This run uses the IHP SG13G2 PDK with a modified .lib file. The gates' delay, capacitance and power values were changed, so the results differ from those of the original IHP SG13G2. The other PDK files (.lef, .gds, wire RC) are unchanged.

--- config.mk ---
export PLATFORM = ihp-sg13g2
export DESIGN_NAME = sc_countdown_scheduler
export DESIGN_NICKNAME = d
export VERILOG_FILES = /design/src/rtl/sc_countdown_scheduler_pkg.sv /design/src/rtl/sc_countdown_scheduler_sync.sv /design/src/rtl/sc_countdown_scheduler.sv
export SDC_FILE = /design/constraint.sdc
export NUM_CORES = 1
export LEC_CHECK = 0
export BUFFER_PORTS_ARGS = -buffer_cell sg13g2_buf_4
export CAP_MARGIN = 20
export CORE_ASPECT_RATIO = 0.6
export CORE_MARGIN = 18
export CORE_UTILIZATION = 54
export CTS_CLUSTER_SIZE = 7
export DETAILED_ROUTE_END_ITERATION = 6
export GPL_TIMING_DRIVEN = 0
export HOLD_SLACK_MARGIN = 0.08
export LIB_FILES = /design/modified/sg13g2_stdcell_typ_1p20V_25C.lib
export PLACE_DENSITY = 0.83
export SYNTH_ARGS = -nofsm -noshare
export SYNTH_HDL_FRONTEND = slang
export SYNTH_SLANG_ARGS = --single-unit
--- constraint.sdc ---
create_clock -name SC_COUNTDOWNSCHED_CLOCK_50 -period 1.6 [get_ports SC_COUNTDOWNSCHED_CLOCK_50]
set_clock_uncertainty 0.1 [all_clocks]
set_input_delay 0.32 -clock SC_COUNTDOWNSCHED_CLOCK_50 [delete_from_list [all_inputs] [get_ports SC_COUNTDOWNSCHED_CLOCK_50]]
set_output_delay 0.32 -clock SC_COUNTDOWNSCHED_CLOCK_50 [all_outputs]
set_load 0.01 [all_outputs]
--- src/rtl/sc_countdown_scheduler_pkg.sv ---
// Shared state encoding, window-table defaults and window decode helpers
// for the countdown scheduler.
package sc_countdown_scheduler_pkg;

  typedef enum logic [2:0] {
    ST_IDLE  = 3'd0,
    ST_ARMED = 3'd1,
    ST_RUN   = 3'd2,
    ST_WIN   = 3'd3,
    ST_DONE  = 3'd4
  } sched_state_t;

  localparam logic [1:0] WINIDX_NONE   = 2'd3;
  localparam logic [7:0] DEF_TICK_MAX  = 8'd127;
  localparam logic [7:0] DEF_WIN0_OPEN = 8'd12;
  localparam logic [7:0] DEF_WIN0_CLOSE = 8'd16;
  localparam logic [7:0] DEF_WIN1_OPEN = 8'd48;
  localparam logic [7:0] DEF_WIN1_CLOSE = 8'd52;
  localparam logic [7:0] DEF_WIN2_OPEN = 8'd95;
  localparam logic [7:0] DEF_WIN2_CLOSE = 8'd99;

  // Windows are half-open [open, close); ordering makes them disjoint.
  function automatic logic [1:0] win_lookup(
    input logic [7:0] t,
    input logic [7:0] o0, input logic [7:0] c0,
    input logic [7:0] o1, input logic [7:0] c1,
    input logic [7:0] o2, input logic [7:0] c2
  );
    if (t >= o0 && t < c0) return 2'd0;
    if (t >= o1 && t < c1) return 2'd1;
    if (t >= o2 && t < c2) return 2'd2;
    return WINIDX_NONE;
  endfunction

  function automatic logic is_close(
    input logic [7:0] t,
    input logic [7:0] c0, input logic [7:0] c1, input logic [7:0] c2
  );
    return (t == c0) || (t == c1) || (t == c2);
  endfunction

endpackage

--- src/rtl/sc_countdown_scheduler_sync.sv ---
// Start-button synchroniser: 2-FF sync plus falling-edge press detector.
module sc_button_sync (
  input  logic clk,
  input  logic rst_n,
  input  logic btn_n,
  output logic press,
  output logic released
);

  logic meta_q;
  logic sync_q;
  logic prev_q;

  // Reset to the released level so leaving reset never fakes a press.
  always_ff @(posedge clk or negedge rst_n) begin
    if (!rst_n) begin
      meta_q <= 1'b1;
      sync_q <= 1'b1;
      prev_q <= 1'b1;
    end else begin
      meta_q <= btn_n;
      sync_q <= meta_q;
      prev_q <= sync_q;
    end
  end

  assign press    = prev_q & ~sync_q;
  assign released = sync_q;

endmodule

--- src/rtl/sc_countdown_scheduler.sv ---
// Countdown sequencer: prescaled tick counter, start/restart handling and
// three scheduled countdown windows with run/done status.
module sc_countdown_scheduler
  import sc_countdown_scheduler_pkg::*;
#(
  parameter int unsigned PRESCALE_MAX = 5000000,
  parameter logic [7:0]  TICK_MAX     = DEF_TICK_MAX,
  parameter logic [7:0]  WIN0_OPEN    = DEF_WIN0_OPEN,
  parameter logic [7:0]  WIN0_CLOSE   = DEF_WIN0_CLOSE,
  parameter logic [7:0]  WIN1_OPEN    = DEF_WIN1_OPEN,
  parameter logic [7:0]  WIN1_CLOSE   = DEF_WIN1_CLOSE,
  parameter logic [7:0]  WIN2_OPEN    = DEF_WIN2_OPEN,
  parameter logic [7:0]  WIN2_CLOSE   = DEF_WIN2_CLOSE
) (
  input  logic       SC_COUNTDOWNSCHED_CLOCK_50,
  input  logic       SC_COUNTDOWNSCHED_RESET_InLow,
  input  logic       SC_COUNTDOWNSCHED_startButton_InLow,
  input  logic       SC_COUNTDOWNSCHED_ENABLE_InHigh,
  output logic [7:0] SC_COUNTDOWNSCHED_TICK_Out,
  output logic       SC_COUNTDOWNSCHED_TICKSTROBE_Out,
  output logic       SC_COUNTDOWNSCHED_ACTIVE_Out,
  output logic [1:0] SC_COUNTDOWNSCHED_WINIDX_Out,
  output logic       SC_COUNTDOWNSCHED_WINDONE_Out,
  output logic       SC_COUNTDOWNSCHED_BUSY_Out,
  output logic       SC_COUNTDOWNSCHED_DONE_Out
);

  localparam int unsigned PW = (PRESCALE_MAX > 2) ? $clog2(PRESCALE_MAX) : 1;
  localparam logic [PW-1:0] PRESC_LAST = PW'(PRESCALE_MAX - 1);

  if (!(PRESCALE_MAX >= 2 && WIN0_OPEN > 8'd0 && WIN0_OPEN < WIN0_CLOSE &&
        WIN0_CLOSE <= WIN1_OPEN && WIN1_OPEN < WIN1_CLOSE &&
        WIN1_CLOSE <= WIN2_OPEN && WIN2_OPEN < WIN2_CLOSE &&
        WIN2_CLOSE < TICK_MAX)) begin : g_bad_params
    $error("sc_countdown_scheduler: illegal prescale or window table");
  end

  logic press;
  logic released;

  sc_button_sync u_sync (
    .clk      (SC_COUNTDOWNSCHED_CLOCK_50),
    .rst_n    (SC_COUNTDOWNSCHED_RESET_InLow),
    .btn_n    (SC_COUNTDOWNSCHED_startButton_InLow),
    .press    (press),
    .released (released)
  );

  sched_state_t  state_q, state_d;
  logic [7:0]    tick_q, tick_d, tick_inc;
  logic [PW-1:0] presc_q, presc_d;
  logic          strobe_q, strobe_d;
  logic          windone_q, windone_d;

  always_ff @(posedge SC_COUNTDOWNSCHED_CLOCK_50 or negedge SC_COUNTDOWNSCHED_RESET_InLow) begin
    if (!SC_COUNTDOWNSCHED_RESET_InLow) begin
      state_q   <= ST_IDLE;
      tick_q    <= '0;
      presc_q   <= '0;
      strobe_q  <= 1'b0;
      windone_q <= 1'b0;
    end else begin
      state_q   <= state_d;
      tick_q    <= tick_d;
      presc_q   <= presc_d;
      strobe_q  <= strobe_d;
      windone_q <= windone_d;
    end
  end

  // Next state is decided on tick+1 so state and tick land on the same edge.
  always_comb begin
    state_d   = state_q;
    tick_d    = tick_q;
    presc_d   = presc_q;
    strobe_d  = 1'b0;
    windone_d = 1'b0;
    tick_inc  = tick_q + 8'd1;
    unique case (state_q)
      ST_IDLE, ST_DONE: begin
        if (press) begin
          state_d = ST_ARMED;
          tick_d  = '0;
          presc_d = '0;
        end
      end
      ST_ARMED: begin
        tick_d  = '0;
        presc_d = '0;
        if (released) state_d = ST_RUN;
      end
      ST_RUN, ST_WIN: begin
        if (press) begin
          state_d = ST_ARMED;
          tick_d  = '0;
          presc_d = '0;
        end else if (SC_COUNTDOWNSCHED_ENABLE_InHigh) begin
          if (presc_q == PRESC_LAST) begin
            presc_d   = '0;
            tick_d    = tick_inc;
            strobe_d  = 1'b1;
            windone_d = is_close(tick_inc, WIN0_CLOSE, WIN1_CLOSE, WIN2_CLOSE);
            if (tick_inc == TICK_MAX)
              state_d = ST_DONE;
            else if (win_lookup(tick_inc, WIN0_OPEN, WIN0_CLOSE, WIN1_OPEN, WIN1_CLOSE,
                                WIN2_OPEN, WIN2_CLOSE) != WINIDX_NONE)
              state_d = ST_WIN;
            else
              state_d = ST_RUN;
          end else begin
            presc_d = presc_q + 1'b1;
          end
        end
      end
      default: state_d = ST_IDLE;
    endcase
  end

  assign SC_COUNTDOWNSCHED_TICK_Out       = tick_q;
  assign SC_COUNTDOWNSCHED_TICKSTROBE_Out = strobe_q;
  assign SC_COUNTDOWNSCHED_ACTIVE_Out     = (state_q == ST_WIN);
  assign SC_COUNTDOWNSCHED_WINIDX_Out     = (state_q == ST_WIN)
      ? win_lookup(tick_q, WIN0_OPEN, WIN0_CLOSE, WIN1_OPEN, WIN1_CLOSE, WIN2_OPEN, WIN2_CLOSE)
      : WINIDX_NONE;
  assign SC_COUNTDOWNSCHED_WINDONE_Out    = windone_q;
  assign SC_COUNTDOWNSCHED_BUSY_Out       = (state_q == ST_RUN) || (state_q == ST_WIN);
  assign SC_COUNTDOWNSCHED_DONE_Out       = (state_q == ST_DONE);

endmodule

--- ihp-sg13g2_excerpts/config.mk ---
# Some lines of ihp-sg13g2/config.mk
# A value set with ?= is a default, which the design's own settings replace.
export DONT_USE_CELLS += \
sg13g2_lgcp_1 \
sg13g2_sighold \
sg13g2_slgcp_1 \
sg13g2_dfrbp_2
export IO_PLACER_V ?= Metal2
export IO_PLACER_H ?= Metal3
export CORE_MARGIN ?= 17.5
export PLACE_DENSITY ?= 0.65
export MIN_ROUTING_LAYER    ?= Metal2
export MAX_ROUTING_LAYER    ?= Metal5
--- ihp-sg13g2_excerpts/tech.lef ---
# Some lines of ihp-sg13g2/lef/sg13g2_tech.lef
LAYER Metal1
  TYPE ROUTING ;
  DIRECTION HORIZONTAL ;
  PITCH 0.42 ;
  WIDTH 0.16 ;
END Metal1
LAYER Metal2
  TYPE ROUTING ;
  DIRECTION VERTICAL ;
  PITCH 0.48 ;
  WIDTH 0.20 ;
END Metal2
LAYER Metal3
  TYPE ROUTING ;
  DIRECTION HORIZONTAL ;
  PITCH 0.42 ;
  WIDTH 0.20 ;
END Metal3
LAYER Metal4
  TYPE ROUTING ;
  DIRECTION VERTICAL ;
  PITCH 0.48 ;
  WIDTH 0.20 ;
END Metal4
LAYER Metal5
  TYPE ROUTING ;
  DIRECTION HORIZONTAL ;
  PITCH 0.42 ;
  WIDTH 0.20 ;
END Metal5
# Some lines of ihp-sg13g2/lef/sg13g2_stdcell.lef
SITE CoreSite
  CLASS CORE ;
  SIZE 0.48 BY 3.78 ;
END CoreSite
--- ihp-sg13g2_excerpts/setRC.tcl ---
# Some lines of ihp-sg13g2/setRC.tcl
# Resistance in kohm and capacitance in pF, per um of wire. Final timing uses extracted values instead.
set_layer_rc -layer Metal2 -resistance 2.53519E-03 -capacitance 1.69121E-04
set_layer_rc -layer Metal3 -resistance 1.54329E-03 -capacitance 1.82832E-04
set_layer_rc -layer Metal4 -resistance 6.31424E-04 -capacitance 1.66454E-04
set_layer_rc -layer Metal5 -resistance 6.84051E-04 -capacitance 8.57431E-05
set_wire_rc -signal -resistance 2.07259E-03 -capacitance 1.73072E-04
set_wire_rc -clock -resistance 2.48603E-03 -capacitance 1.44812E-04
--- ihp-sg13g2_excerpts/modified/cells.lib ---
/* modified .lib: these are not the original PDK's values */
/* An excerpt, not the whole library; the values are the modified ones that the flow read. Cells:
   for some kinds of gate, the type with the most total area after synthesis (run 1). Some cells of
   the worst setup path after synthesis (run 1) are included. Some of that path's arcs have their
   delay table, with only the index points near the path's slews and loads. Of an arc's conditions,
   only those that set its delay on the path are kept. The other tables are samples, cut to their
   first index points. Everything else is left out. */
/* /design/modified/sg13g2_stdcell_typ_1p20V_25C.lib (modified) */
library (sg13g2_stdcell_typ_1p20V_25C) {
  delay_model : table_lookup;
  capacitive_load_unit (1,pf);
  leakage_power_unit : "1pW";
  time_unit : "1ns";
  voltage_unit : "1V";
  nom_voltage : 1.2;
  power_lut_template (POWER_7x7ds1) {
    variable_1 : input_transition_time;
    variable_2 : total_output_net_capacitance;
  }
  lu_table_template (TIMING_DELAY_7x7ds1) {
    variable_1 : input_net_transition;
    variable_2 : total_output_net_capacitance;
  }
  power_lut_template (passive_POWER_7x1ds1) {
    variable_1 : input_transition_time;
  }
  cell (sg13g2_a21o_1) {
    area : 12.7008;
    cell_leakage_power : 170.96;
    pin (X) {
      direction : "output";
      function : "((A1*A2)+B1)";
      max_capacitance : 0.3;
      timing () {
        related_pin : "B1";
        timing_sense : positive_unate;
        timing_type : combinational;
        when : "(A1 * !A2)";
        cell_fall (TIMING_DELAY_7x7ds1) {
          index_1 ("0.0186, 0.0966, 0.174");
          index_2 ("0.001, 0.0234");
          values ( \
            "0.100957, 0.173323", \
            "0.137256, 0.210039", \
            "0.163697, 0.238181" \
          );
        }
      }
    }
    pin (A1) {
      direction : "input";
      capacitance : 0.00255453;
    }
    pin (A2) {
      direction : "input";
      capacitance : 0.0026389;
    }
    pin (B1) {
      direction : "input";
      capacitance : 0.00247373;
    }
  }
  cell (sg13g2_and2_1) {
    area : 9.072;
    cell_leakage_power : 112.84;
    pin (X) {
      direction : "output";
      function : "(A*B)";
      max_capacitance : 0.3;
      timing () {
        related_pin : "A";
        timing_sense : positive_unate;
        timing_type : combinational;
        cell_rise (TIMING_DELAY_7x7ds1) {
          index_1 ("0.0186, 0.0966, 0.174");
          index_2 ("0.001, 0.0234");
          values ( \
            "0.0669605, 0.136433", \
            "0.0994721, 0.169927", \
            "0.120807, 0.192097" \
          );
        }
      }
    }
    pin (A) {
      direction : "input";
      capacitance : 0.00249171;
    }
    pin (B) {
      direction : "input";
      capacitance : 0.0024854;
    }
  }
  cell (sg13g2_buf_2) {
    area : 9.072;
    cell_leakage_power : 183.36;
    pin (X) {
      direction : "output";
      function : "A";
      max_capacitance : 0.6;
      timing () {
        related_pin : "A";
        timing_sense : positive_unate;
        timing_type : combinational;
        cell_rise (TIMING_DELAY_7x7ds1) {
          index_1 ("0.0186, 0.0966, 0.174");
          index_2 ("0.001, 0.0468, 0.078");
          values ( \
            "0.0555076, 0.12494, 0.168267", \
            "0.0925733, 0.163076, 0.206356", \
            "0.116556, 0.188525, 0.231871" \
          );
        }
      }
    }
    pin (A) {
      direction : "input";
      capacitance : 0.00275022;
    }
  }
  cell (sg13g2_dfrbpq_1) {
    area : 48.9888;
    cell_leakage_power : 571.778;
    pin (Q) {
      direction : "output";
      function : "IQ";
      max_capacitance : 0.3;
      timing () {
        related_pin : "CLK";
        timing_sense : non_unate;
        timing_type : rising_edge;
        cell_rise (TIMING_DELAY_7x7ds1) {
          index_1 ("0.0186, 0.0966, 0.174");
          index_2 ("0.001, 0.0234");
          values ( \
            "0.161001, 0.228203", \
            "0.199699, 0.267493", \
            "0.226139, 0.293807" \
          );
        }
      }
    }
    pin (CLK) {
      direction : "input";
      capacitance : 0.00268659;
      internal_power () {
        rise_power (passive_POWER_7x1ds1) {
          index_1 ("0.0186, 0.0966");
          values ( \
            "0.0150236, 0.0144983" \
          );
        }
      }
    }
    pin (D) {
      direction : "input";
      capacitance : 0.00137703;
    }
    pin (RESET_B) {
      direction : "input";
      capacitance : 0.00493406;
    }
    ff (IQ,IQN) {
      clear : "RESET_B'";
      clocked_on : "CLK";
      next_state : "D";
    }
  }
  cell (sg13g2_inv_1) {
    area : 5.4432;
    cell_leakage_power : 55.4428;
    pin (Y) {
      direction : "output";
      function : "!(A)";
      max_capacitance : 0.3;
      timing () {
        related_pin : "A";
        timing_sense : negative_unate;
        timing_type : combinational;
        cell_rise (TIMING_DELAY_7x7ds1) {
          index_1 ("0.0186, 0.0966, 0.174");
          index_2 ("0.001, 0.0234");
          values ( \
            "0.0143953, 0.0594278", \
            "0.0278834, 0.0891653", \
            "0.0346215, 0.112721" \
          );
        }
      }
    }
    pin (A) {
      direction : "input";
      capacitance : 0.00381371;
    }
  }
  cell (sg13g2_mux2_1) {
    area : 18.144;
    cell_leakage_power : 231.559;
    pin (X) {
      direction : "output";
      function : "(!S*A0)+(S*A1)";
      max_capacitance : 0.3;
      timing () {
        related_pin : "S";
        timing_sense : negative_unate;
        timing_type : combinational;
        when : "(A0 * !A1)";
        cell_fall (TIMING_DELAY_7x7ds1) {
          index_1 ("0.0966, 0.174");
          index_2 ("0.001, 0.0234");
          values ( \
            "0.168552, 0.233237", \
            "0.189401, 0.25397" \
          );
        }
      }
    }
    pin (A0) {
      direction : "input";
      capacitance : 0.00269713;
    }
    pin (A1) {
      direction : "input";
      capacitance : 0.00279807;
    }
    pin (S) {
      direction : "input";
      capacitance : 0.0048988;
    }
  }
  cell (sg13g2_nand2_1) {
    area : 7.2576;
    cell_leakage_power : 79.6207;
    pin (Y) {
      direction : "output";
      function : "!(A*B)";
      max_capacitance : 0.3;
    }
    pin (A) {
      direction : "input";
      capacitance : 0.00277049;
    }
    pin (B) {
      direction : "input";
      capacitance : 0.002859;
    }
  }
  cell (sg13g2_nand3_1) {
    area : 9.072;
    pin (Y) {
      direction : "output";
      function : "!(A*B*C)";
      max_capacitance : 0.3;
      timing () {
        related_pin : "C";
        timing_sense : negative_unate;
        timing_type : combinational;
        cell_fall (TIMING_DELAY_7x7ds1) {
          index_1 ("0.0966, 0.174, 0.3294, 0.6408");
          index_2 ("0.001, 0.0234");
          values ( \
            "0.0804061, 0.21705", \
            "0.0968923, 0.242678", \
            "0.119552, 0.286566", \
            "0.149117, 0.359259" \
          );
        }
      }
    }
    pin (A) {
      direction : "input";
      capacitance : 0.00276458;
    }
    pin (B) {
      direction : "input";
      capacitance : 0.00288911;
    }
    pin (C) {
      direction : "input";
      capacitance : 0.00286;
    }
  }
  cell (sg13g2_nor2_1) {
    area : 7.2576;
    cell_leakage_power : 63.0219;
    pin (Y) {
      direction : "output";
      function : "!(A+B)";
      max_capacitance : 0.3;
      internal_power () {
        related_pin : "B";
        rise_power (POWER_7x7ds1) {
          index_1 ("0.0186, 0.0966");
          index_2 ("0.001, 0.0234, 0.039");
          values ( \
            "0.00199674, 0.00237021, 0.00237245", \
            "0.00192217, 0.00214379, 0.00217554" \
          );
        }
      }
    }
    pin (A) {
      direction : "input";
      capacitance : 0.00288865;
    }
    pin (B) {
      direction : "input";
      capacitance : 0.00277311;
    }
  }
  cell (sg13g2_nor3_2) {
    area : 16.3296;
    pin (Y) {
      direction : "output";
      function : "!(A+B+C)";
      max_capacitance : 0.6;
      timing () {
        related_pin : "C";
        timing_sense : negative_unate;
        timing_type : combinational;
        cell_rise (TIMING_DELAY_7x7ds1) {
          index_1 ("0.174, 0.3294");
          index_2 ("0.001, 0.0468, 0.078");
          values ( \
            "0.0913323, 0.341658, 0.491962", \
            "0.112693, 0.406361, 0.561225" \
          );
        }
      }
    }
    pin (A) {
      direction : "input";
      capacitance : 0.00547171;
    }
    pin (B) {
      direction : "input";
      capacitance : 0.00546421;
    }
    pin (C) {
      direction : "input";
      capacitance : 0.00529326;
    }
  }
  cell (sg13g2_o21ai_1) {
    area : 9.072;
    cell_leakage_power : 144.37;
    pin (Y) {
      direction : "output";
      function : "!((A1+A2)*B1)";
      max_capacitance : 0.3;
      timing () {
        related_pin : "A1";
        timing_sense : negative_unate;
        timing_type : combinational;
        cell_rise (TIMING_DELAY_7x7ds1) {
          index_1 ("0.0186, 0.0966");
          index_2 ("0.001, 0.0234, 0.039");
          values ( \
            "0.070852, 0.237045, 0.350843", \
            "0.101069, 0.271394, 0.385492" \
          );
        }
      }
      internal_power () {
        related_pin : "B1";
        rise_power (POWER_7x7ds1) {
          index_1 ("0.0186, 0.0966");
          index_2 ("0.001, 0.0234");
          values ( \
            "0.00193328, 0.00251954", \
            "0.0017582, 0.0022501" \
          );
        }
      }
    }
    pin (A1) {
      direction : "input";
      capacitance : 0.00313554;
    }
    pin (A2) {
      direction : "input";
      capacitance : 0.00310676;
    }
    pin (B1) {
      direction : "input";
      capacitance : 0.00298496;
    }
  }
  cell (sg13g2_or2_1) {
    area : 9.072;
    cell_leakage_power : 106.852;
    pin (X) {
      direction : "output";
      function : "(A+B)";
      max_capacitance : 0.3;
      timing () {
        related_pin : "A";
        timing_sense : positive_unate;
        timing_type : combinational;
        cell_rise (TIMING_DELAY_7x7ds1) {
          index_1 ("0.0186, 0.0966, 0.174");
          index_2 ("0.001, 0.0234, 0.039");
          values ( \
            "0.0428387, 0.0929792, 0.125988", \
            "0.0710831, 0.121621, 0.154671", \
            "0.0892977, 0.140497, 0.173515" \
          );
        }
      }
    }
    pin (A) {
      direction : "input";
      capacitance : 0.00271563;
    }
    pin (B) {
      direction : "input";
      capacitance : 0.00252683;
    }
  }
  cell (sg13g2_xnor2_1) {
    area : 14.5152;
    cell_leakage_power : 227.877;
    pin (Y) {
      direction : "output";
      function : "!(A^B)";
      max_capacitance : 0.3;
      timing () {
        related_pin : "A";
        timing_sense : non_unate;
        timing_type : combinational;
        cell_rise (TIMING_DELAY_7x7ds1) {
          index_1 ("0.0186, 0.0966, 0.174");
          index_2 ("0.001, 0.0234");
          values ( \
            "0.0511323, 0.17523", \
            "0.0770215, 0.205468", \
            "0.0931044, 0.231585" \
          );
        }
      }
    }
    pin (A) {
      direction : "input";
      capacitance : 0.00646506;
    }
    pin (B) {
      direction : "input";
      capacitance : 0.00585156;
    }
  }
}
# results with the modified .lib
-- Use of the excerpt's cells after synthesis (run 1)
- instances and area (cell ; count ; total area (sq um)):
    dfrbpq_1 ; 39 ; 1910.6
    nor2_1 ; 32 ; 232.2
    o21ai_1 ; 23 ; 208.7
    nand2_1 ; 25 ; 181.4
    xnor2_1 ; 10 ; 145.2
    a21o_1 ; 11 ; 139.7
    nand3_1 ; 11 ; 99.8
    and2_1 ; 9 ; 81.6
    inv_1 ; 15 ; 81.6
    mux2_1 ; 4 ; 72.6
    buf_2 ; 6 ; 54.4
    or2_1 ; 5 ; 45.4
    nor3_2 ; 1 ; 16.3
    types not in the excerpt (18) ; 85 ; 914.3
    all cells ; 276 ; 4183.9

-- Cell delays on the worst setup path before layout (run 1)
Ideal clock, no wire load.
- path kind: reg2reg
- launch clock arrival: 0.0000 ns
- arc by arc (cell ; pins ; edges ; slew at the input (ns) ; fanout ; load (pF) ; arc delay (ns) ; output arrival (ns)):
    dfrbpq_1 ; CLK to Q ; rise to rise ; 0.0000 ; 3 ; 0.0125 ; 0.1861 ; 0.1861
    nand4_1 ; B to Y ; rise to fall ; 0.0630 ; 6 ; 0.0196 ; 0.2298 ; 0.4158
    nor4_2 ; A to Y ; fall to rise ; 0.2382 ; 6 ; 0.0175 ; 0.2887 ; 0.7045
    nand3_1 ; C to Y ; rise to fall ; 0.2335 ; 5 ; 0.0176 ; 0.2196 ; 0.9241
    nor3_2 ; C to Y ; fall to rise ; 0.1746 ; 1 ; 0.0049 ; 0.1130 ; 1.0371
    mux2_1 ; S to X ; rise to fall ; 0.0994 ; 1 ; 0.0024 ; 0.1734 ; 1.2105
    a21o_1 ; B1 to X ; fall to fall ; 0.0332 ; 1 ; 0.0014 ; 0.1090 ; 1.3195
- arrival time: 1.3195 ns
- required time: 1.3766 ns
- slack: 0.0571 ns

# results with the modified .lib
==> results of run 1 <==
[logic make-up after synthesis]
group	after synthesis	synth area share
and+or+nand+nor	137	0.2984
DFF	39	0.4567
muxes	4	0.01735
buffers and inverters	27	0.04467
AOI/OAI and AO/OA	54	0.1309
xor gates and xnor gates	15	0.05204
[power groups by stage]
stage / logic, mW / clock network (mW) / registers (mW)
floorplan: 0.315 / 0 / 1.94
global placement: 0.423 / 0 / 1.94
detailed placement: 0.459 / 0 / 1.95
CTS: 0.492 / 0.418 / 1.93
global route: 0.652 / 0.460 / 1.94
finish: 0.602 / 0.410 / 1.93
[registers in the layout (all words and copies together), names as in the netlist]
register                          cells
SC_COUNTDOWNSCHED_TICKSTROBE_Out      1
SC_COUNTDOWNSCHED_TICK_Out            8
SC_COUNTDOWNSCHED_WINDONE_Out         1
presc_q                              23
state_q                               3
u_sync.meta_q                         1
u_sync.prev_q                         1
u_sync.released                       1
[critical path, cell delays in order (launching register included)]
cell	delay (ps)
dfrbpq_2	200
nand2b_1	90
nor4_2	220
buf_1	130
buf_2	80
buf_1	60
nand4_1	170
nor2_2	150
a21o_1	140
a21o_1	110
[placed cells by master (no fill, tap or decap), types with 10 or more instances in the layout]
cell type  netlist  final
buf_1            5     47
nor2_1          32     28
buf_2            6     11
nand3_1         11     11
buf_4            1     33
dfrbpq_1        39     29
a21o_1          11     11
dfrbpq_2         0     10
o21ai_1         23     23
nand4_1         12     12
nand2_1         25     20
a21oi_1         14     14
inv_1           15     15
nor3_1          14     13
xnor2_1         10     10
[final timing paths]
kind                                               start                       endpoint  slack, ps  cells past startpoint
max                                          presc_q[15]  SC_COUNTDOWNSCHED_TICK_Out[3]         20                      9
min                                        u_sync.meta_q                u_sync.released         90                      0
max reg2reg                                  presc_q[15]  SC_COUNTDOWNSCHED_TICK_Out[3]         20                      9
min reg2reg                                u_sync.meta_q                u_sync.released         90                      0
max in group asynchronous  SC_COUNTDOWNSCHED_RESET_InLow                     presc_q[0]        490                      4
min in group asynchronous  SC_COUNTDOWNSCHED_RESET_InLow                     state_q[1]        330                      2
[area by class of cell]
class | count | share of cell area
Sequential cell | 39 | 0.3691
Multi-Input combinational cell | 210 | 0.4135
Buffer | 9 | 0.01979
Clock buffer | 10 | 0.02674
Timing Repair Buffer | 78 | 0.1552
Inverter | 15 | 0.01563
[metal layers]
metal	vias up	track usage	routed length [um]
Metal5	-	0	0
Metal4	0	0.001486	375
Metal3	89	0.1408	4337
Metal2	1063	0.1646	4306
Metal1	1159	-	-
[metrics by stage]
stage / util / TNS (ps)
floorplan: - / 0
detailed placement: 0.6286 / -4245
global placement: 0.6107 / -852.2
global route: 0.7178 / -446.0
CTS: 0.6735 / -37.97
finish: 0.7178 / 0
[timing repair]
item / in CTS / in global routing
setup buffers: 17 / 28
endpoints found under the hold margin: 0 / 1
setup endpoints to repair: 26 / 26
pin swaps: 7 / 15
gates resized for setup: 15 / 37
hold buffers: 0 / 1
==> out/qor.yml, run 1 <==
status:
  status: "finished clean"
timing:
  setup_viol: 0
  maxSlewHeadroom: 0.8906
  worst_pin_slew_ps: 274.2
  min_period_ps: 1582
  drv_fanout: 0
  rsz0062_at_grt: "true"
  hold_slack_ps: 94.05
  fin_ws_ps: 18.49
  max_freq_mhz: 632.3
  period_share: 0.9884
  hold_viol_final: 0
  finalMaxSlewViolations: 0
layout:
  nets: 366
  multi_input_area_um2: 2161
  antennaDiodeCount: 0
  postLayoutCellArea_um2: 5225
  syn_to_final_growth_pct: 24.89
  fillCellCount: 323
  final_cells: 361
  seqCellArea_um2: 1929
  drive_gt1_frac: 0.2188
hold_path:
  hp-class: "flip-flop to flip-flop"
place:
  io_buffers: 18
  gp_congestion: 0.4591
  place_worst_setup_slack_ps: -374.8
  placed_area_um2: 4576
  dp_hpwl_um: 6091
  place_inst: 312
drt:
  antenna_left: 0
  via_count: 2311
  drtIter0Drc: 154
  wirelength_um: 9018
  viasPerCell: 6.402
  routedWlPerCell_um: 24.98
  first_pass_iters: 4
  route.detailed.drc: 0
worst_setup_path:
  crit_path_start_kind: "flip-flop"
  end_kind: "flip-flop"
  required_ps: 1600
  critical_path_class: "flip-flop to flip-flop"
  cp.arrival_ps: 1590
  critPathMaxFanout: 3
synth:
  synthCells: 276
  synth_fp_nets: 280
  synth_cell_type_count: 31
  synth_ff_type: "dfrbpq_1"
  synth_largest_area_cell: "dfrbpq_1"
  yosys_warnings: 1
  synth.top_cells.by_count: "dfrbpq_1, nor2_1, nand2_1"
  synth.most_common_cell: "dfrbpq_1"
  synth_area_leaders: "dfrbpq_1, nor2_1, o21ai_1, nand2_1, xnor2_1"
  ys_seq_area_frac: 0.4567
  avgSynthCellArea_um2: 15.16
  syn-cell-area_um2: 4184
  ys_seq_elements: 39
  synth_top_area_share: 0.4567
power_and_ir_drop:
  p_leak_nw: 121.9
  p_int_mw: 2.393
  p_seq_frac: 0.657
  vdd_drop_max_v: 0.007312
  p_clk_frac: 0.139
  p_comb_frac: 0.204
  p_total_mw: 2.945
  p_per_area_nw_per_um2: 563.6
  swShare: 0.1874
  switchingPower_uw: 552.0
global_route:
  grt_pass1_vias: 2221
  track_usage: 0.07620
  antenna_found_initial: 0
  grt_pass1_wl_um: 13230
  grt_overflow: 0
  grt_max_degree: 9
die:
  start_util: 0.5748
  num_io_pins: 19
  coreArea_um2: 7279
  die_h_um: 104.2
  rows: 17
  dieArea_um2: 15590
  well_tap_count: 0
  die_w_um: 149.6
flow_run:
  drv_cap: 0
clocking:
  clock_latency_ps: 230
  cts.clk_slew.worst_paths_ps: 40
  clockBufferDepth: 2
  cts_buffers: 9
  htree_levels: 3
  cts.sink_count: 39
  cts_tree: "built"
  cts_root_buffer: "buf_4"
No activity file was read; power rests on OpenSTA's default activity.
==> run 2, diff against run 1 <==
--- a/config.mk
+++ b/config.mk
@@ -9,13 +9,13 @@
 export CAP_MARGIN = 20
 export CORE_ASPECT_RATIO = 0.6
 export CORE_MARGIN = 18
-export CORE_UTILIZATION = 54
+export CORE_UTILIZATION = 64
 export CTS_CLUSTER_SIZE = 7
 export DETAILED_ROUTE_END_ITERATION = 6
 export GPL_TIMING_DRIVEN = 0
 export HOLD_SLACK_MARGIN = 0.08
 export LIB_FILES = /design/modified/sg13g2_stdcell_typ_1p20V_25C.lib
-export PLACE_DENSITY = 0.83
+export PLACE_DENSITY = 0.92
 export SYNTH_ARGS = -nofsm -noshare
 export SYNTH_HDL_FRONTEND = slang
 export SYNTH_SLANG_ARGS = --single-unit
==> constraint.sdc (replaced) <==
create_clock -name SC_COUNTDOWNSCHED_CLOCK_50 -period 1.85 [get_ports SC_COUNTDOWNSCHED_CLOCK_50]
set_clock_uncertainty 0.1 [all_clocks]
set_input_delay 0.37 -clock SC_COUNTDOWNSCHED_CLOCK_50 [delete_from_list [all_inputs] [get_ports SC_COUNTDOWNSCHED_CLOCK_50]]
set_output_delay 0.37 -clock SC_COUNTDOWNSCHED_CLOCK_50 [all_outputs]
set_load 0.01 [all_outputs]
# results with the modified .lib
==> out/qor.yml, run 2 (synthesis results as in run 1) <==
status:
  status: "finished clean"
power_and_ir_drop:
  vdd_drop_max_v: 0.005335  # -27%
  p_per_area_nw_per_um2: 510.9  # -9.3%
  p_leak_nw: 94.35  # -23%
timing:
  worst_pin_slew_ps: 303.9  # +29.68 ps
  hold_viol_final: 0  # unchanged
  max_freq_mhz: 572.9
  finalMaxSlewViolations: 0  # unchanged
  fin_ws_ps: 104.4  # +85.92 ps
  rsz0062_at_grt: "false"
  hold_slack_ps: 94.95  # +0.9016 ps
  tns_ps: 0  # unchanged
  period_share: 0.9436
  maxSlewHeadroom: 0.8788  # -0.01184
  min_period_ps: 1746
  setup_viol: 0  # unchanged
  drv_fanout: 0  # unchanged
worst_setup_path:
  reg2reg_from: "state_q[1]"
  critPathMaxFanout: 8  # +5
  required_ps: 1380  # -220 ps
  crit_path_end: "SC_COUNTDOWNSCHED_WINIDX_Out[0]"
  end_kind: "output pin"
  r2r_setup_slack_ps: 110  # +90 ps
  r2r_end: "SC_COUNTDOWNSCHED_TICK_Out[5]"
  critical_path_class: "flip-flop to output pin"
  crit_path_start_kind: "flip-flop"
  cp.arrival_ps: 1280  # -310 ps
  startpoint: "SC_COUNTDOWNSCHED_TICK_Out[0]"
  rr_worst_depth: 11  # +2
drt:
  wirelength_um: 8341  # -7.5%
  route.detailed.drc: 0  # unchanged
  drtIter0Drc: 149  # -3.2%
  first_pass_iters: 4  # unchanged
  routedWlPerCell_um: 25.43  # +1.8%
  antenna_left: 0  # unchanged
  viasPerCell: 6.753  # +5.5%
  via_count: 2215  # -4.2%
layout:
  syn_to_final_growth_pct: 14.66
  drive_gt1_frac: 0.1433  # -0.07554
  largest-register: "presc_q"
  layout_common_cells: "dfrbpq_1, nor2_1, buf_4, buf_1"
  largest_reg_flops: 23  # unchanged
  layout_commonest_cell: "dfrbpq_1"
  fin_util: 0.7650  # +0.04720
  nets: 333  # -9.0%
  fillCellCount: 259  # -20%
  antennaDiodeCount: 0  # unchanged
hold_path:
  hp-class: "flip-flop to flip-flop"
  hold_start: "u_sync.meta_q"
place:
  dp_hpwl_um: 6315  # +3.7%
  io_buffers: 18  # unchanged
  gp_congestion: 0.4731  # +3.0%
  place_worst_setup_slack_ps: -113.1  # +261.7 ps
global_route:
  grt_pass1_wl_um: 13260  # +0.27%
  grt_max_degree: 9  # unchanged
  grt_overflow: 0  # unchanged
  track_usage: 0.08673  # +0.01053
  antenna_found_initial: 0  # unchanged
  grt_pass1_vias: 2165  # -2.5%
clocking:
  ctsHoldBuffers: 0  # unchanged
  cts_buffers: 9  # unchanged
  clock_latency_ps: 230  # about the same
  cts_root_buffer: "buf_4"
  cts_tree: "built"
  htree_levels: 3  # unchanged
  clockBufferDepth: 2  # unchanged
  cts.sink_count: 39  # unchanged
  cts.clk_slew.worst_paths_ps: 40  # about the same
die:
  well_tap_count: 0  # unchanged
  die_w_um: 140.4  # -6.2%
  num_io_pins: 19  # unchanged
  rows: 16  # -1
  coreArea_um2: 6271  # -14%
  die_h_um: 98.63  # -5.3%
  start_util: 0.6672  # +0.09247
  dieArea_um2: 13850  # -11%
flow_run:
  drv_cap: 0  # unchanged
==> run 2: cell types whose count changed in the layout (fill, tap and decap cells not counted), moves of 2 or more <==
cell      change
nand2_1       +3
dfrbpq_2     -10
and2_1        +2
dfrbpq_1     +10
nor2_1        +3
nand2_2       -3
and2_2        -2
nor2_2        -3
buf_8         -5
buf_4         -4
buf_1        -22
==> run 2: worst min path at each step <==
stage	endpoint	depth (start not counted)
6_report	u_sync.released	0
2_1_floorplan	u_sync.released	0
5_1_grt	u_sync.released	0
4_1_cts	u_sync.released	0
3_5_place_dp	u_sync.released	0
3_3_place_gp	u_sync.released	0
==> run 2: where the power goes <==
part	switching [mW]	internal (mW)
registers	0.0259	1.64
clock network	0.185	0.169
logic	0.239	0.193
==> run 2: final cells by class <==
class                           count  area [um^2]  area share
Inverter                           15        81.65     0.01702
Clock buffer                       10        139.7     0.02912
Timing Repair Buffer               42        448.2     0.09342
Multi-Input combinational cell    210         2112      0.4402
Buffer                             12        105.2     0.02194
Sequential cell                    39         1911      0.3983
==> run 2: worst max-delay path: stages (launching register included) <==
cell      delay (ps)
dfrbpq_1         210
buf_1            120
buf_1            200
nand2_2          130
and2_1           110
a22oi_1          110
or3_1             80
buf_4             80
==> run 2: per-stage QoR <==
step                cells  cell area (um^2)  power, mW
floorplan             276              4184      1.951
global placement      294              4445      2.044
detailed placement    312              4576      2.085
CTS                   323              4737      2.433
global route          328              4797      2.541
finish                328              4797      2.451
==> run 2: per-layer routing <==
metal / wire length, um / part of all wire / vias up / track usage
Metal2: 3777 / 0.45 / 1021 / 0.2070
Metal3: 3961 / 0.47 / 92 / 0.1466
Metal5: 66 / 0.0079 / - / 0
Metal1: - / - / 1096 / -
Metal4: 536 / 0.064 / 6 / 0.001763
==> run 2: what timing repair did <==
action	CTS	global route
cloned	0	0
resized for setup	2	6
pin swaps	1	2
endpoints found under the setup margin	6	8
hold endpoints to repair	0	0
setup buffers	1	5
==> run 3, diff against run 2 <==
--- a/config.mk
+++ b/config.mk
@@ -8,7 +8,7 @@
 export BUFFER_PORTS_ARGS = -buffer_cell sg13g2_buf_4
 export CAP_MARGIN = 20
 export CORE_ASPECT_RATIO = 0.6
-export CORE_MARGIN = 18
+export CORE_MARGIN = 24
 export CORE_UTILIZATION = 64
 export CTS_CLUSTER_SIZE = 7
 export DETAILED_ROUTE_END_ITERATION = 6
# results with the modified .lib
==> out/qor.yml, run 3 (synthesis results as in run 1) <==
status:
  status: "finished clean"
global_route:
  grt_max_degree: 9  # unchanged
  track_usage: 0.07197  # -0.01476
  grt_overflow: 0  # unchanged
  antenna_found_initial: 0  # unchanged
  grt_pass1_wl_um: 13960  # +5.3%
  grt_pass1_vias: 2215  # +2.3%
power_and_ir_drop:
  p_per_area_nw_per_um2: 507.6  # -0.65%
  vdd_drop_max_v: 0.005737  # +7.5%
  p_total_mw: 2.451  # about the same
  p_leak_nw: 80.51  # -15%
place:
  io_buffers: 18  # unchanged
  placed_area_um2: 4576  # unchanged
  dp_hpwl_um: 6620  # +4.8%
  gp_congestion: 0.4882  # +3.2%
  place_worst_setup_slack_ps: -60.72  # +52.40 ps
  place_inst: 312  # unchanged
drt:
  wl_metal4_um: 542  # +1.1%
  wl_metal3_um: 4129  # +4.2%
  via_count: 2240  # +1.1%
  first_pass_iters: 4  # unchanged
  route.detailed.drc: 0  # unchanged
  wirelength_um: 8720  # +4.5%
  viasPerCell: 6.747  # about the same
  routedWlPerCell_um: 26.27  # +3.3%
  wl_metal2_um: 3977  # +5.3%
  antenna_left: 0  # unchanged
  drtIter0Drc: 185  # +24%
clocking:
  cts.clk_slew.worst_paths_ps: 40  # about the same
  htree_levels: 3  # unchanged
  clockBufferDepth: 2  # unchanged
  cts_buffers: 9  # unchanged
  ctsHoldBuffers: 0  # unchanged
  cts.sink_count: 39  # unchanged
  clock_latency_ps: 230  # about the same
  cts_tree: "built"
  cts_root_buffer: "buf_4"
worst_setup_path:
  crit_buf_inv: 3  # unchanged
  critical_path_class: "flip-flop to output pin"
  r2r_end: "SC_COUNTDOWNSCHED_TICK_Out[5]"
  cp_slowest_cell: "dfrbpq_1"
  cp_top_family: "buffers and inverters"
  crit_chain: "buf_1 > buf_1 > nand2_1 > nor2_1 > a22oi_1 > or3_1 > buf_4"
  rr_worst_depth: 9  # -2
  end_kind: "output pin"
  cp_common_cell: "buf_1"
  r2r_setup_slack_ps: 130  # +20 ps
  critPathMaxFanout: 8  # unchanged
  crit_path_start_kind: "flip-flop"
  cpPeakStageDelay_ps: 270  # +60 ps
  cp.arrival_ps: 1290  # about the same
  required_ps: 1380  # about the same
  reg2reg_from: "presc_q[18]"
timing:
  fin_ws_ps: 92.69  # -11.73 ps
  worst_pin_slew_ps: 295.6  # -8.363 ps
  min_period_ps: 1757  # +11.73 ps
  hold_slack_ps: 92.39  # -2.562 ps
  hold_viol_final: 0  # unchanged
  period_share: 0.9499  # +0.006342
  finalMaxSlewViolations: 0  # unchanged
  maxSlewHeadroom: 0.8821  # +0.003335
  drv_fanout: 0  # unchanged
  tns_ps: 0  # unchanged
  setup_viol: 0  # unchanged
  max_freq_mhz: 569.1  # -0.67%
layout:
  nets: 337  # +1.2%
  final_cells: 332  # +1.2%
  drive_gt1_frac: 0.1416  # -0.001726
  layout_commonest_cell: "dfrbpq_1"
  largest-register: "presc_q"
  layout_common_cells: "dfrbpq_1, nor2_1, buf_1, buf_4"
  postLayoutCellArea_um2: 4828  # +0.64%
  largest_reg_flops: 23  # unchanged
  fin_util: 0.8175  # +0.05247
  antennaDiodeCount: 0  # unchanged
  syn_to_final_growth_pct: 15.39
hold_path:
  hold_depth: 0  # unchanged
  hp-class: "flip-flop to flip-flop"
  hold_start: "u_sync.meta_q"
  min_to: "u_sync.released"
die:
  dieArea_um2: 16860  # +22%
  start_util: 0.7084  # +0.04120
  rows: 15  # -1
  coreArea_um2: 5906  # -5.8%
  well_tap_count: 0  # unchanged
  num_io_pins: 19  # unchanged
  die_h_um: 110.6  # +12%
  die_w_um: 152.4  # +8.5%
flow_run:
  drv_cap: 0  # unchanged
-- run 3: area by class of cell --
type	instances	area, um^2
clock buffers	10	139.7
multi-input cells	210	2119
plain buffers	12	105.2
fillers	238	1078
repair buffers	46	471.7
inverters	15	81.65
flip-flops and latches	39	1911
-- run 3: worst max-delay path by stage --
stage | from | end | slack (ps) | cells past startpoint
floorplan | presc_q[1] | presc_q[21] | 310 | 6
global placement | presc_q[1] | presc_q[21] | 110 | 6
detailed placement | presc_q[1] | SC_COUNTDOWNSCHED_TICK_Out[1] | -60 | 8
CTS | SC_COUNTDOWNSCHED_TICK_Out[0] | SC_COUNTDOWNSCHED_WINIDX_Out[0] | 20 | 7
global route | presc_q[15] | SC_COUNTDOWNSCHED_TICK_Out[1] | -4 | 9
finish | SC_COUNTDOWNSCHED_TICK_Out[5] | SC_COUNTDOWNSCHED_WINIDX_Out[0] | 90 | 7
-- run 3: what timing repair did --
action                                  in CTS  in global routing
endpoints found under the setup margin       6                 17
resized for setup                            2                  6
setup buffers                                2                  8
pin swaps                                    1                  2
-- run 3: per-layer routing --
metal,share of wire,track usage
Metal2,0.46,0.1695
Metal3,0.47,0.1231
Metal4,0.062,0.0008082
Metal5,0.0081,0
-- run 3: report_power, final --
part | switching (mW) | internal (mW)
Clock | 0.182 | 0.169
Combinational | 0.238 | 0.193
Sequential | 0.0285 | 1.64
